--- src/rtl/floor_req_queue_if.sv ---
// Request/response bundle between the call-button encoder, the floor queue and the
// motion controller. clk and rst stay as plain ports on the queue.
interface floor_req_queue_if #(
    parameter int unsigned pFLOOR_WIDTH = 4,
    parameter int unsigned pPTR_WIDTH   = 4
);
    logic [pFLOOR_WIDTH-1:0] i_wr_data;
    logic                    i_wr_en;
    logic                    i_rd_en;
    logic                    i_clr_err;
    logic [pFLOOR_WIDTH-1:0] o_rd_data;
    logic                    o_rd_valid;
    logic [pPTR_WIDTH:0]     o_count;
    logic                    o_empty;
    logic                    o_full;
    logic                    o_almost_full;
    logic                    o_dup_drop;
    logic                    o_overflow;
    logic                    o_underflow;

    modport master (
        output i_wr_data, i_wr_en, i_rd_en, i_clr_err,
        input  o_rd_data, o_rd_valid, o_count, o_empty, o_full, o_almost_full,
               o_dup_drop, o_overflow, o_underflow
    );

    modport slave (
        input  i_wr_data, i_wr_en, i_rd_en, i_clr_err,
        output o_rd_data, o_rd_valid, o_count, o_empty, o_full, o_almost_full,
               o_dup_drop, o_overflow, o_underflow
    );
endinterface

--- src/rtl/floor_req_queue.sv ---
// Floor-request FIFO with full-depth occupancy, registered read port, occupancy
// status, sticky overflow/underflow flags and optional duplicate-floor suppression.
module floor_req_queue #(
    parameter int unsigned pFLOOR_WIDTH = 4,
    parameter int unsigned pDEPTH       = 16,
    parameter int unsigned pPTR_WIDTH   = 4,
    parameter int unsigned pALMOST_FULL = 14,
    parameter int unsigned pDEDUP       = 1
) (
    input  logic             i_clock,
    input  logic             i_rst,
    floor_req_queue_if.slave bus
);
    localparam int unsigned CntW = pPTR_WIDTH + 1;
    localparam logic [CntW-1:0] CntFull  = CntW'(pDEPTH);
    localparam logic [CntW-1:0] CntAfull = CntW'(pALMOST_FULL);

    logic [pFLOOR_WIDTH-1:0] mem [pDEPTH];

    logic [pPTR_WIDTH-1:0]   wr_ptr_q, wr_ptr_d;
    logic [pPTR_WIDTH-1:0]   rd_ptr_q, rd_ptr_d;
    logic [CntW-1:0]         count_q, count_d;
    logic [pFLOOR_WIDTH-1:0] rd_data_q, rd_data_d;
    logic                    rd_valid_q, rd_valid_d;
    logic                    dup_drop_q, dup_drop_d;
    logic                    overflow_q, overflow_d;
    logic                    underflow_q, underflow_d;

    logic                    is_dup;
    logic                    rd_acc;
    logic                    wr_acc;
    logic [pPTR_WIDTH-1:0]   ofs;

    // An entry is occupied when its distance from the read pointer is below the count,
    // so the head being read this cycle still counts as a duplicate target.
    always_comb begin
        is_dup = 1'b0;
        ofs    = '0;
        if (pDEDUP != 0) begin
            for (int unsigned i = 0; i < pDEPTH; i++) begin
                ofs = i[pPTR_WIDTH-1:0] - rd_ptr_q;
                if (({1'b0, ofs} < count_q) && (mem[i[pPTR_WIDTH-1:0]] == bus.i_wr_data)) begin
                    is_dup = 1'b1;
                end
            end
        end
    end

    always_comb begin
        rd_acc      = bus.i_rd_en && (count_q != '0);
        wr_acc      = bus.i_wr_en && !is_dup && ((count_q != CntFull) || rd_acc);
        wr_ptr_d    = wr_acc ? wr_ptr_q + 1'b1 : wr_ptr_q;
        rd_ptr_d    = rd_acc ? rd_ptr_q + 1'b1 : rd_ptr_q;
        rd_data_d   = rd_acc ? mem[rd_ptr_q] : rd_data_q;
        rd_valid_d  = rd_acc;
        dup_drop_d  = bus.i_wr_en && is_dup;
        count_d     = count_q;
        unique case ({wr_acc, rd_acc})
            2'b10:   count_d = count_q + 1'b1;
            2'b01:   count_d = count_q - 1'b1;
            default: count_d = count_q;
        endcase
        // A set in the same cycle as a clear wins.
        overflow_d  = (bus.i_wr_en && !is_dup && (count_q == CntFull) && !rd_acc) ||
                      (overflow_q && !bus.i_clr_err);
        underflow_d = (bus.i_rd_en && (count_q == '0)) || (underflow_q && !bus.i_clr_err);
    end

    always_ff @(posedge i_clock or posedge i_rst) begin
        if (i_rst) begin
            wr_ptr_q    <= '0;
            rd_ptr_q    <= '0;
            count_q     <= '0;
            rd_data_q   <= '0;
            rd_valid_q  <= 1'b0;
            dup_drop_q  <= 1'b0;
            overflow_q  <= 1'b0;
            underflow_q <= 1'b0;
        end else begin
            wr_ptr_q    <= wr_ptr_d;
            rd_ptr_q    <= rd_ptr_d;
            count_q     <= count_d;
            rd_data_q   <= rd_data_d;
            rd_valid_q  <= rd_valid_d;
            dup_drop_q  <= dup_drop_d;
            overflow_q  <= overflow_d;
            underflow_q <= underflow_d;
        end
    end

    always_ff @(posedge i_clock) begin
        if (wr_acc) begin
            mem[wr_ptr_q] <= bus.i_wr_data;
        end
    end

    assign bus.o_rd_data     = rd_data_q;
    assign bus.o_rd_valid    = rd_valid_q;
    assign bus.o_count       = count_q;
    assign bus.o_empty       = (count_q == '0);
    assign bus.o_full        = (count_q == CntFull);
    assign bus.o_almost_full = (count_q >= CntAfull);
    assign bus.o_dup_drop    = dup_drop_q;
    assign bus.o_overflow    = overflow_q;
    assign bus.o_underflow   = underflow_q;
endmodule
--- src/flat_wrapper.sv ---
// flat-port wrapper written by rule: the top's interface ports become plain ports
module floor_req_queue_flat 
#(
    parameter int unsigned pFLOOR_WIDTH = 4,
    parameter int unsigned pDEPTH       = 16,
    parameter int unsigned pPTR_WIDTH   = 4,
    parameter int unsigned pALMOST_FULL = 14,
    parameter int unsigned pDEDUP       = 1
)
  (i_clock, i_rst, bus_i_wr_data, bus_i_wr_en, bus_i_rd_en, bus_i_clr_err, bus_o_rd_data, bus_o_rd_valid, bus_o_count, bus_o_empty, bus_o_full, bus_o_almost_full, bus_o_dup_drop, bus_o_overflow, bus_o_underflow);
  floor_req_queue_if #(.pFLOOR_WIDTH(pFLOOR_WIDTH), .pPTR_WIDTH(pPTR_WIDTH)) bus_i ();
  input  logic i_clock;
  input  logic i_rst;
  input wire logic [$bits(bus_i.i_wr_data)-1:0] bus_i_wr_data;
  input wire logic [$bits(bus_i.i_wr_en)-1:0] bus_i_wr_en;
  input wire logic [$bits(bus_i.i_rd_en)-1:0] bus_i_rd_en;
  input wire logic [$bits(bus_i.i_clr_err)-1:0] bus_i_clr_err;
  output wire logic [$bits(bus_i.o_rd_data)-1:0] bus_o_rd_data;
  output wire logic [$bits(bus_i.o_rd_valid)-1:0] bus_o_rd_valid;
  output wire logic [$bits(bus_i.o_count)-1:0] bus_o_count;
  output wire logic [$bits(bus_i.o_empty)-1:0] bus_o_empty;
  output wire logic [$bits(bus_i.o_full)-1:0] bus_o_full;
  output wire logic [$bits(bus_i.o_almost_full)-1:0] bus_o_almost_full;
  output wire logic [$bits(bus_i.o_dup_drop)-1:0] bus_o_dup_drop;
  output wire logic [$bits(bus_i.o_overflow)-1:0] bus_o_overflow;
  output wire logic [$bits(bus_i.o_underflow)-1:0] bus_o_underflow;
  assign bus_i.i_wr_data = bus_i_wr_data;
  assign bus_i.i_wr_en = bus_i_wr_en;
  assign bus_i.i_rd_en = bus_i_rd_en;
  assign bus_i.i_clr_err = bus_i_clr_err;
  assign bus_o_rd_data = bus_i.o_rd_data;
  assign bus_o_rd_valid = bus_i.o_rd_valid;
  assign bus_o_count = bus_i.o_count;
  assign bus_o_empty = bus_i.o_empty;
  assign bus_o_full = bus_i.o_full;
  assign bus_o_almost_full = bus_i.o_almost_full;
  assign bus_o_dup_drop = bus_i.o_dup_drop;
  assign bus_o_overflow = bus_i.o_overflow;
  assign bus_o_underflow = bus_i.o_underflow;
  floor_req_queue #(.pFLOOR_WIDTH(pFLOOR_WIDTH), .pDEPTH(pDEPTH), .pPTR_WIDTH(pPTR_WIDTH), .pALMOST_FULL(pALMOST_FULL), .pDEDUP(pDEDUP)) u_core (.i_clock(i_clock), .i_rst(i_rst), .bus(bus_i));
endmodule
--- config.mk ---
export PLATFORM = ihp-sg13g2
export DESIGN_NAME = floor_req_queue_flat
export DESIGN_NICKNAME = d
export VERILOG_FILES = /design/src/rtl/floor_req_queue_if.sv /design/src/rtl/floor_req_queue.sv /design/src/flat_wrapper.sv
export SDC_FILE = /design/constraint.sdc
export NUM_CORES = 1
export LEC_CHECK = 0
export CORE_ASPECT_RATIO = 0.7
export CORE_MARGIN = 18
export CORE_UTILIZATION = 50
export CTS_BUF_LIST = sg13g2_buf_4 sg13g2_buf_8 sg13g2_buf_16
export CTS_CLUSTER_SIZE = 5
export DETAILED_ROUTE_END_ITERATION = 8
export DONT_BUFFER_PORTS = 1
export GPL_TIMING_DRIVEN = 1
export PLACE_DENSITY = 0.77
export SKIP_LAST_GASP = 1
export SLEW_MARGIN = 0
export SYNTH_ARGS = -nofsm -noshare
export SYNTH_HDL_FRONTEND = slang
export SYNTH_SLANG_ARGS = --single-unit
--- constraint.sdc ---
create_clock -name i_clock -period 4.88 [get_ports i_clock]
set_input_delay 0.488 -clock i_clock [delete_from_list [all_inputs] [get_ports i_clock]]
set_output_delay 0.488 -clock i_clock [all_outputs]
set_load 0.02 [all_outputs]
==> flow_metrics.py, run 1 <==
metrics = {
    "setup_path": {
        "critPathSlowestCell": "nand3b_1",
        "reg2reg_setup_slack_ns": 2.00,
        "worst_ep_arrival_time_ns": 3.05,
        "slowest_delay_ns": 0.42,
        "crit_path_start_kind": "flop",
        "r2r_cells": 11,
        "crit_type": "flop to flop",
        "worstReg2RegEnd": "u_core.mem[8][3]$_DFFE_PP_",
        "crit_chain": "buf_1, o21ai_1, xnor2_1, mux2_1, a221oi_1, or3_1, nand4_1, nand3b_1, buf_1, nor4_2, mux2_1",
        "cp-end-kind": "flop",
        "worst_ep_required_time_ns": 5.05,
        "crit_fanout": 8,
        "timing.rr.start": "u_core.rd_ptr_q[2]$_DFFE_PP0P_",
    },
    "layout": {
        "final_cell_mix": "85 x dfrbpq_1, 77 x mux2_1, 64 x tiehi",
        "fillCellCount": 1029,
        "multi_input_area_um2": 5290,
        "seqCellArea_um2": 4160,
        "layout.nets": 580,
        "final_common_cell": "dfrbpq_1",
        "syn_to_final_growth_pct": 8.59,
        "layout.cells.non_filler": 580,
        "antennaDiodeCount": 0,
        "layout-drive-gt1-share_pct": 6.21,
    },
    "logic_synthesis": {
        "ys.warnings.count": 1,
        "synth_top_area_share_pct": 41.2,
        "syn_inst": 509,
        "yosysUniqueCellTypes": 37,
        "avgSynthCellArea_um2": 19.9,
        "yosysSeqAreaShare_pct": 41.2,
        "yosysTopAreaCell": "dfrbpq_1",
        "ys_ff_latch": 85,
        "syn_area_um2": 10100,
        "synth_area_leaders": "dfrbpq_1 41%, mux2_1 14%, xnor2_1 8.6%, mux4_1 7.5%, xor2_1 3.3%",
    },
    "route": {
        "drt-pass1-iter-count": 4,
        "wl_per_cell_um": 32.1,
        "drc": 0,
        "drt-initial-drc-count": 260,
        "via_per_inst": 6.71,
        "antenna_left": 0,
        "drt_wl_total_um": 18600,
        "vias": 3890,
    },
    "global_routing": {
        "antenna_found_initial": 0,
        "grt-ovfl-total": 0,
        "gr-usage-metal2_pct": 19.1,
        "grt_pass1_vias": 4037,
        "grt_pass1_wl_um": 29100,
        "gr-usage-metal3_pct": 13.8,
        "grt.metal4_usage_pct": 0.0706,
        "grt-busiest-layer": "Metal2",
        "grt_use_total_pct": 8.09,
        "grt_start_max_net_pins": 33,
    },
    "clocking": {
        "cts_resized": 0,
        "worstSkewPairLatency_ns": 0.29,
        "tritoncts": "built",
        "htreeDepth": 4,
        "clock_path_buffers": 2,
        "clkSinkCount": 85,
        "clk_pin_slew_ns": 0.03,
        "cts_setup_buffers": 0,
        "cts_buffers": 17,
        "ctsHoldBuffers": 0,
        "root_buffer": "buf_8",
    },
    "sta": {
        "fmax_mhz": 347,
        "fin_crit_sh_pct": 59.0,
        "fin_tns_setup_ns": 0,
        "finClkSkew_ns": 0.00477,
        "final-hold-violation-count": 0,
        "worst_pin_slew_ns": 0.448,
        "finalCriticalPeriod_ns": 2.88,
        "maxSlewHeadroom_pct": 82.1,
        "slew_viol_final": 0,
        "drv_fanout": 1,
        "final-setup-viol-count": 0,
        "rsz0062_at_grt": "no",
    },
    "hold_path": {
        "hold_end": "u_core.bus.o_dup_drop$_DFF_PP0_",
        "min_path_cells": 1,
        "hp-class": "input port to flop",
        "min_from": "bus_i_wr_en",
    },
    "place": {
        "finalWeightedCongestion": 0.485,
        "hpwl_um": 14200,
        "port_buffers": 0,
        "place_inst": 552,
    },
    "power": {
        "vdd_drop_max_mv": 5.77,
        "cellPowerDensity_nw_per_um2": 345,
        "power.leakage_nw": 625,
    },
    "floorplanning": {
        "rows": 31,
        "taps": 0,
        "start_util_pct": 51.0,
        "die_area_um2": 31900,
        "die-height_um": 155,
        "fp.coreArea_um2": 19900,
        "boundaryPins": 25,
        "die-width_um": 206,
    },
    "run_status": {
        "violations": "fanout limit",
        "outcome": "complete, but fails checks",
    },
    "flow_run": {
        "max-cap-violations": 0,
    },
}
[critical path: cells and delay by family, from the launching register on]
kind,cells,cell delay [ns]
xor gates and xnor gates,1,0.18
DFF,1,0.25
buffers and inverters,2,0.47
muxes,2,0.47
AOI/OAI and AO/OA,2,0.34
and+or+nand+nor,4,1.05
[metrics by stage]
step	power [mW]	hold slack (ns)	worst slack (ns)	cell area (um^2)	util, %
floorplan	2.81	0.317	2.70	10600	-
global placement	2.97	0.291	2.19	10200	51.3
detailed placement	3.03	0.294	2.10	10200	51.3
CTS	3.77	0.285	2.06	11000	55.3
global route	3.97	0.288	1.83	11000	55.3
finish	3.79	0.291	2.00	11000	55.3
[power breakdown]
part           total, mW  switching (mW)  internal, mW
sequential          1.65           0.249          1.40
combinational       1.42           0.691         0.725
clock              0.723           0.226         0.497
[logic make-up after synthesis]
logic type | after synthesis | share of synthesized area, %
flip-flops | 85 | 41.2
other | 1 | 0.0717
AND/OR/NAND/NOR | 126 | 13.3
AO/OA/AOI/OAI | 57 | 5.68
XOR/XNOR | 83 | 11.9
buffers and inverters | 60 | 6.53
multiplexers | 97 | 21.3
[cell type report]
class                           instances  share of cell area, %
Multi-Input combinational cell        363                   48.1
Sequential cell                        85                   37.9
Clock buffer                           17                   6.82
Tie cell                               64                   4.23
Timing Repair Buffer                   24                   1.59
Inverter                               16                  0.809
Clock inverter                         11                  0.545
[cell usage after synthesis, drive strengths merged]
cell    number
tiehi        1
a22oi        8
a221oi       4
nand2b       7
mux4        20
a21o         6
nand3b       3
and3         5
nor3        15
or3          2
dfrbpq      85
and4         5
nand2       19
o21ai       24
or4          1
nor2        14
a21oi       15
nand3       12
mux2        77
xnor2       60
nor4        13
xor2        23
buf         44
and2         5
or2          4
nand4       14
inv         16
nor2b        7
[worst max-delay path by stage]
| stage | startpoint | to | slack, ns | cells after the start |
|---|---|---|---|---|
| after detailed placement | u_core.rd_ptr_q[2]$_DFFE_PP0P_ | u_core.mem[8][3]$_DFFE_PP_ | 2.10 | 11 |
| after CTS | u_core.rd_ptr_q[2]$_DFFE_PP0P_ | u_core.mem[8][3]$_DFFE_PP_ | 2.06 | 11 |
| after global routing | u_core.rd_ptr_q[2]$_DFFE_PP0P_ | u_core.mem[8][3]$_DFFE_PP_ | 1.83 | 11 |
| after floorplan | bus_i_wr_data[3] | u_core.mem[3][0]$_DFFE_PP_ | 2.70 | 14 |
| final | u_core.rd_ptr_q[2]$_DFFE_PP0P_ | u_core.mem[8][3]$_DFFE_PP_ | 2.00 | 11 |
| after global placement | u_core.rd_ptr_q[2]$_DFFE_PP0P_ | u_core.mem[8][2]$_DFFE_PP_ | 2.19 | 11 |
[routing by layer]
| layer | part of all wire, % | wire [um] | vias up |
|---|---|---|---|
| Metal1 | - | - | 1971 |
| Metal3 | 48 | 8900 | 136 |
| Metal5 | 0.14 | 26 | - |
| Metal2 | 49 | 9040 | 1779 |
| Metal4 | 3.5 | 650 | 4 |
[flip-flops by register name, indices dropped and copies added (netlist names)]
signal / cells
u_core.wr_ptr_q: 4
u_core.mem: 64
u_core.bus.o_rd_valid: 1
u_core.bus.o_dup_drop: 1
u_core.rd_ptr_q: 4
u_core.bus.o_overflow: 1
u_core.bus.o_underflow: 1
u_core.bus.o_count: 5
u_core.bus.o_rd_data: 4
No activity file was read; power rests on OpenSTA's default activity.
==> run 2: changes to the inputs <==
--- a/config.mk
+++ b/config.mk
@@ -13,7 +13,7 @@
 export DETAILED_ROUTE_END_ITERATION = 8
 export DONT_BUFFER_PORTS = 1
 export GPL_TIMING_DRIVEN = 1
-export PLACE_DENSITY = 0.77
+export PLACE_DENSITY = 0.79
 export SKIP_LAST_GASP = 1
 export SLEW_MARGIN = 0
 export SYNTH_ARGS = -nofsm -noshare
==> constraint.sdc (replaced) <==
create_clock -name i_clock -period 2.3 [get_ports i_clock]
set_input_delay 0.23 -clock i_clock [delete_from_list [all_inputs] [get_ports i_clock]]
set_output_delay 0.23 -clock i_clock [all_outputs]
set_load 0.02 [all_outputs]
==> run 2 against run 1 <==
  * The flow still finishes with violations (fanout limit)
  * Critical path depth increased by 2
  * Maximum frequency grew 31%
  * Die area did not move
  * Total power grew 120%
  * Flip-flop and latch count did not move
  * Non-clock buffer count is 24 higher
  * Setup slack got worse by 1.9 ns
  * Count of clock-buffer cells in the layout did not move
  * Sequential power rose by 110%
  * Combinational power is 130% higher
==> flow_metrics.py, run 2 (synthesis gave the netlist of run 1 again) <==
metrics = {
    "route": {
        "wl_metal4_um": 696,
        "drt-initial-drc-count": 218,
        "wl_per_cell_um": 31.5,
        "route.metal3.wl_um": 9030,
        "via_per_inst": 6.72,
        "wl_metal2_um": 9190,
        "drt_wl_total_um": 19000,
        "drt-pass1-iter-count": 5,
        "drc": 0,
        "antenna_left": 0,
        "vias": 4056,
    },
    "power": {
        "total_power_mw": 8.22,
        "power.leakage_nw": 617,
        "clkPwrFrac_pct": 18.7,
        "seq_power_share_pct": 42.4,
        "vdd_drop_max_mv": 8.24,
        "internal-power_mw": 5.71,
        "p_comb_share_pct": 39.0,
        "swShare_pct": 30.6,
        "cellPowerDensity_nw_per_um2": 728,
        "netSwitchingPower_mw": 2.51,
    },
    "run_status": {
        "outcome": "complete, but fails checks",
        "violations": "fanout limit",
    },
    "hold_path": {
        "hp-class": "input port to flop",
        "min_from": "bus_i_wr_en",
    },
    "global_routing": {
        "grt_pass1_wl_um": 29500,
        "grt_start_max_net_pins": 33,
        "grt_use_total_pct": 8.26,
        "grt_pass1_vias": 4167,
        "antenna_found_initial": 0,
        "grt-ovfl-total": 0,
    },
    "clocking": {
        "cts_buffers": 17,
        "htreeDepth": 4,
        "clk_pin_slew_ns": 0.03,
        "root_buffer": "buf_8",
        "worstSkewPairLatency_ns": 0.30,
        "clkSinkCount": 85,
        "tritoncts": "built",
        "clock_path_buffers": 2,
    },
    "setup_path": {
        "cp-startpoint": "u_core.bus.o_count[2]$_DFFE_PP0P_",
        "cp-end-kind": "flop",
        "crit_fanout": 8,
        "timing.rr.start": "u_core.bus.o_count[2]$_DFFE_PP0P_",
        "critPathSlowestCell": "dfrbpq_1",
        "crit_chain": "buf_1, and2_1, a221oi_1, nor4_2, nor3_1, or4_1, nand4_1, nand3b_1, buf_4, buf_4, nor4_2, buf_2, mux2_1",
        "worst_ep_arrival_time_ns": 2.37,
        "worst_ep_required_time_ns": 2.48,
        "crit_path_start_kind": "flop",
        "slowest_delay_ns": 0.27,
        "crit_type": "flop to flop",
    },
    "floorplanning": {
        "rows": 31,
        "die_area_um2": 31900,
        "start_util_pct": 51.0,
        "taps": 0,
        "fp.coreArea_um2": 19900,
        "die-width_um": 206,
        "boundaryPins": 25,
        "die-height_um": 155,
    },
    "layout": {
        "antennaDiodeCount": 0,
        "layout.cell_area.non_filler_um2": 11300,
        "syn_to_final_growth_pct": 11.7,
        "final_common_cell": "dfrbpq_1",
        "multi_input_area_um2": 5300,
        "layout.nets": 604,
        "seqCellArea_um2": 4170,
        "layout.cells.non_filler": 604,
        "fillCellCount": 993,
        "final_cell_mix": "83 x dfrbpq_1, 77 x mux2_1, 64 x tiehi",
        "utilization_pct": 56.9,
        "largest_register": "u_core.mem",
        "largest_reg_flops": 64,
        "layout-drive-gt1-share_pct": 10.3,
    },
    "sta": {
        "slew_viol_final": 0,
        "final-setup-viol-count": 0,
        "drv_fanout": 1,
        "maxSlewHeadroom_pct": 77.7,
        "fin_ws_ns": 0.109,
        "finClkSkew_ns": 0.0153,
        "finalCriticalPeriod_ns": 2.19,
        "fin_crit_sh_pct": 95.3,
        "final-hold-violation-count": 0,
        "fmax_mhz": 456,
        "worst_pin_slew_ns": 0.560,
    },
    "place": {
        "placed_area_um2": 10300,
        "dp_slack_ns": -0.0291,
        "finalWeightedCongestion": 0.499,
        "place_inst": 560,
        "hpwl_um": 14300,
        "port_buffers": 0,
    },
    "flow_run": {
        "max-cap-violations": 0,
    },
}
## run 2: changes by cell type in the layout (fill, tap and decap cells not counted), sizes merged
cell / change
buf: +24
## run 2: layer usage
layer / vias up / share of wire (%) / global-route usage (%)
Metal5: - / 0.63 / 0.165
Metal2: 1884 / 48 / 19.5
Metal3: 140 / 47 / 13.9
Metal4: 9 / 3.7 / 0.113
Metal1: 2023 / - / -
## run 2: final timing paths
check                      slack, ns                                   to  depth (start not counted)
max                             0.11           u_core.mem[1][3]$_DFFE_PP_                         13
min                             0.04      u_core.bus.o_dup_drop$_DFF_PP0_                          1
max reg2reg                     0.11           u_core.mem[1][3]$_DFFE_PP_                         13
min reg2reg                     0.32       u_core.rd_ptr_q[2]$_DFFE_PP0P_                          1
max in group asynchronous       1.49  u_core.bus.o_rd_data[3]$_DFFE_PP0P_                          3
min in group asynchronous       0.24       u_core.wr_ptr_q[0]$_DFFE_PP0P_                          1
## run 2: layout make-up
type / instances / share of cell area, %
multi-input cells: 363 / 46.9
flip-flops and latches: 85 / 36.9
clock buffers: 17 / 6.63
repair buffers: 48 / 4.16
tie cells: 64 / 4.11
inverters: 16 / 0.787
clock inverters: 11 / 0.530
## run 2: what timing repair did
| item | CTS | global route |
|---|---|---|
| hold buffers | 0 | 0 |
| setup buffers | 3 | 13 |
| gates resized for setup | 0 | 17 |
| hold endpoints to repair | 0 | 0 |
| pin swaps | 3 | 11 |
| setup endpoints to repair | 12 | 72 |
## run 2: per-stage QoR
| stage | hold WS [ns] | TNS, ns |
|---|---|---|
| 2_1_floorplan | 0.317 | 0 |
| 3_3_place_gp | 0.323 | 0 |
| 3_5_place_dp | 0.325 | -0.215 |
| 4_1_cts | 0.0369 | 0 |
| 5_1_grt | 0.0280 | -0.0325 |
| 6_report | 0.0411 | 0 |
## run 2: power groups by stage
stage	combinational (mW)	sequential [mW]	clock, mW
after global routing	3.45	3.56	1.62
final	3.20	3.48	1.54
after detailed placement	2.99	3.50	0
after floorplan	2.70	3.27	0
after CTS	3.02	3.48	1.56
after global placement	2.90	3.47	0
## run 2: critical path: cells and delay by family, from the launching register on
family | cells | cell delay [ns]
mux | 1 | 0.17
simple gates | 7 | 0.94
buf+inv | 4 | 0.52
compound gates | 1 | 0.17
flops | 1 | 0.27
==> run 3: changes to the inputs <==
--- a/config.mk
+++ b/config.mk
@@ -13,7 +13,7 @@
 export DETAILED_ROUTE_END_ITERATION = 8
 export DONT_BUFFER_PORTS = 1
 export GPL_TIMING_DRIVEN = 1
-export PLACE_DENSITY = 0.79
+export PLACE_DENSITY = 0.77
 export SKIP_LAST_GASP = 1
 export SLEW_MARGIN = 0
 export SYNTH_ARGS = -nofsm -noshare
==> constraint.sdc (replaced) <==
create_clock -name i_clock -period 2.7 [get_ports i_clock]
set_input_delay 0.27 -clock i_clock [delete_from_list [all_inputs] [get_ports i_clock]]
set_output_delay 0.27 -clock i_clock [all_outputs]
set_load 0.02 [all_outputs]
==> run 3 against run 2 <==
  * The run still ends with fanout limit unresolved
  * Clock skew fell by 0.011 ns
  * Setup slack improved by 0.16 ns
  * Via count fell by 3.6%
  * Global-route usage grew 0.052 points
  * Combinational power shrank 20%
  * Utilization is 1.4 points lower
  * Critical endpoint is now u_core.mem[3][1]$_DFFE_PP_
  * Largest cell class unchanged
  * Largest power group unchanged
==> flow_metrics.py, run 3 (synthesis gave the netlist of run 1 again) <==
metrics = {
    "place": {
        "finalWeightedCongestion": 0.460,
        "port_buffers": 0,
        "place_inst": 556,
        "hpwl_um": 14200,
    },
    "hold_path": {
        "min_path_cells": 1,
        "hp-class": "input port to flop",
    },
    "sta": {
        "fin_crit_sh_pct": 89.9,
        "drv_fanout": 1,
        "final-hold-violation-count": 0,
        "finClkSkew_ns": 0.00425,
        "rsz0062_at_grt": "no",
        "maxSlewHeadroom_pct": 82.4,
        "fin_tns_setup_ns": 0,
        "finalCriticalPeriod_ns": 2.43,
        "worst_pin_slew_ns": 0.441,
        "slew_viol_final": 0,
        "fmax_mhz": 412,
        "final-setup-viol-count": 0,
    },
    "clocking": {
        "ctsHoldBuffers": 0,
        "cts_setup_buffers": 0,
        "root_buffer": "buf_8",
        "clk_pin_slew_ns": 0.03,
        "htreeDepth": 4,
        "cts_buffers": 17,
        "clock_path_buffers": 2,
        "cts_resized": 0,
        "worstSkewPairLatency_ns": 0.30,
        "clkSinkCount": 85,
        "tritoncts": "built",
    },
    "floorplanning": {
        "start_util_pct": 51.0,
        "rows": 31,
        "boundaryPins": 25,
        "die-width_um": 206,
        "taps": 0,
        "fp.coreArea_um2": 19900,
        "die-height_um": 155,
        "die_area_um2": 31900,
    },
    "setup_path": {
        "worstReg2RegEnd": "u_core.mem[3][1]$_DFFE_PP_",
        "worst_ep_arrival_time_ns": 2.61,
        "worst_ep_required_time_ns": 2.88,
        "worstSetupEndpoint": "u_core.mem[3][1]$_DFFE_PP_",
        "critPathSlowestCell": "nor4_2",
        "r2r_cells": 12,
        "cp-startpoint": "u_core.rd_ptr_q[2]$_DFFE_PP0P_",
        "crit_chain": "buf_1, buf_1, nand2b_1, a22oi_1, o21ai_1, a21o_1, a22oi_1, nand4_1, nand3b_1, buf_1, nor4_2, mux2_1",
        "crit_type": "flop to flop",
        "crit_fanout": 8,
        "slowest_delay_ns": 0.34,
        "timing.rr.start": "u_core.rd_ptr_q[2]$_DFFE_PP0P_",
        "reg2reg_setup_slack_ns": 0.27,
        "crit_path_start_kind": "flop",
        "timing.critical_path.mode_cell": "buf_1",
        "cp-end-kind": "flop",
    },
    "flow_run": {
        "max-cap-violations": 0,
    },
    "route": {
        "drt-pass1-iter-count": 4,
        "antenna_left": 0,
        "drt-initial-drc-count": 190,
        "drt_wl_total_um": 18900,
        "wl_per_cell_um": 32.4,
        "via_per_inst": 6.69,
        "vias": 3909,
        "drc": 0,
    },
    "layout": {
        "antennaDiodeCount": 0,
        "largest_reg_flops": 64,
        "final_cell_mix": "85 x dfrbpq_1, 77 x mux2_1, 64 x tiehi",
        "final_common_cell": "dfrbpq_1",
        "layout-drive-gt1-share_pct": 6.51,
        "layout.nets": 584,
        "layout.cells.non_filler": 584,
        "syn_to_final_growth_pct": 8.91,
        "largest_register": "u_core.mem",
    },
    "power": {
        "vdd_drop_max_mv": 5.49,
        "cellPowerDensity_nw_per_um2": 622,
        "power.leakage_nw": 626,
    },
    "global_routing": {
        "grt_use_total_pct": 8.32,
        "grt-ovfl-total": 0,
        "grt_pass1_vias": 4205,
        "grt_pass1_wl_um": 29600,
        "antenna_found_initial": 0,
        "grt_start_max_net_pins": 33,
    },
    "run_status": {
        "outcome": "complete, but fails checks",
        "violations": "fanout limit",
    },
}
==> run 3: cell types whose count changed in the layout (fill, tap and decap cells not counted), sizes merged <==
cell,delta
buf,-20
==> run 3: how the worst min path moves through the flow <==
stage,slack (ns),to,start
after floorplan,0.32,u_core.mem[2][3]$_DFFE_PP_,u_core.mem[2][3]$_DFFE_PP_
final,0.08,u_core.bus.o_dup_drop$_DFF_PP0_,bus_i_wr_en
after global routing,0.06,u_core.bus.o_dup_drop$_DFF_PP0_,bus_i_wr_en
after detailed placement,0.33,u_core.mem[13][0]$_DFFE_PP_,u_core.mem[13][0]$_DFFE_PP_
after global placement,0.33,u_core.mem[10][2]$_DFFE_PP_,u_core.mem[10][2]$_DFFE_PP_
after CTS,0.07,u_core.bus.o_dup_drop$_DFF_PP0_,bus_i_wr_en
==> run 3: metrics by stage <==
stage	cell area [um^2]	util [%]	setup slack, ns	hold slack [ns]	power, mW
final	11000	55.5	0.272	0.0806	6.86
after global routing	11000	55.5	0.106	0.0614	7.21
after CTS	11000	55.5	0.289	0.0691	6.84
after detailed placement	10200	51.4	0.315	0.335	5.50
after global placement	10200	51.4	0.381	0.332	5.39
after floorplan	10600	-	0.742	0.317	5.08
==> run 3: cell type report <==
class | count | area, um^2
fillers | 1025 | 8840
repair buffers | 28 | 207
clock inverters | 11 | 59.9
multi-input cells | 363 | 5290
clock buffers | 17 | 749
inverters | 16 | 88.9
flip-flops and latches | 85 | 4160
tie cells | 64 | 464
==> run 3: critical path: cells and delay by family, from the launching register on <==
kind                   cells  cell delay [ns]
DFF                        1             0.25
and+or+nand+nor            4             0.80
buffers and inverters      3             0.58
muxes                      1             0.23
AOI/OAI and AO/OA          4             0.44
==> run 3: where the power goes <==
part,internal (mW),switching [mW]
Combinational,1.32,1.24
Clock,0.898,0.410
Sequential,2.52,0.461
Total,4.75,2.11
==> run 3: layer usage <==
metal	GRT usage [%]	routed length, um
Metal5	0	28
Metal3	14.5	9170
Metal2	19.2	9050
Metal4	0.141	682
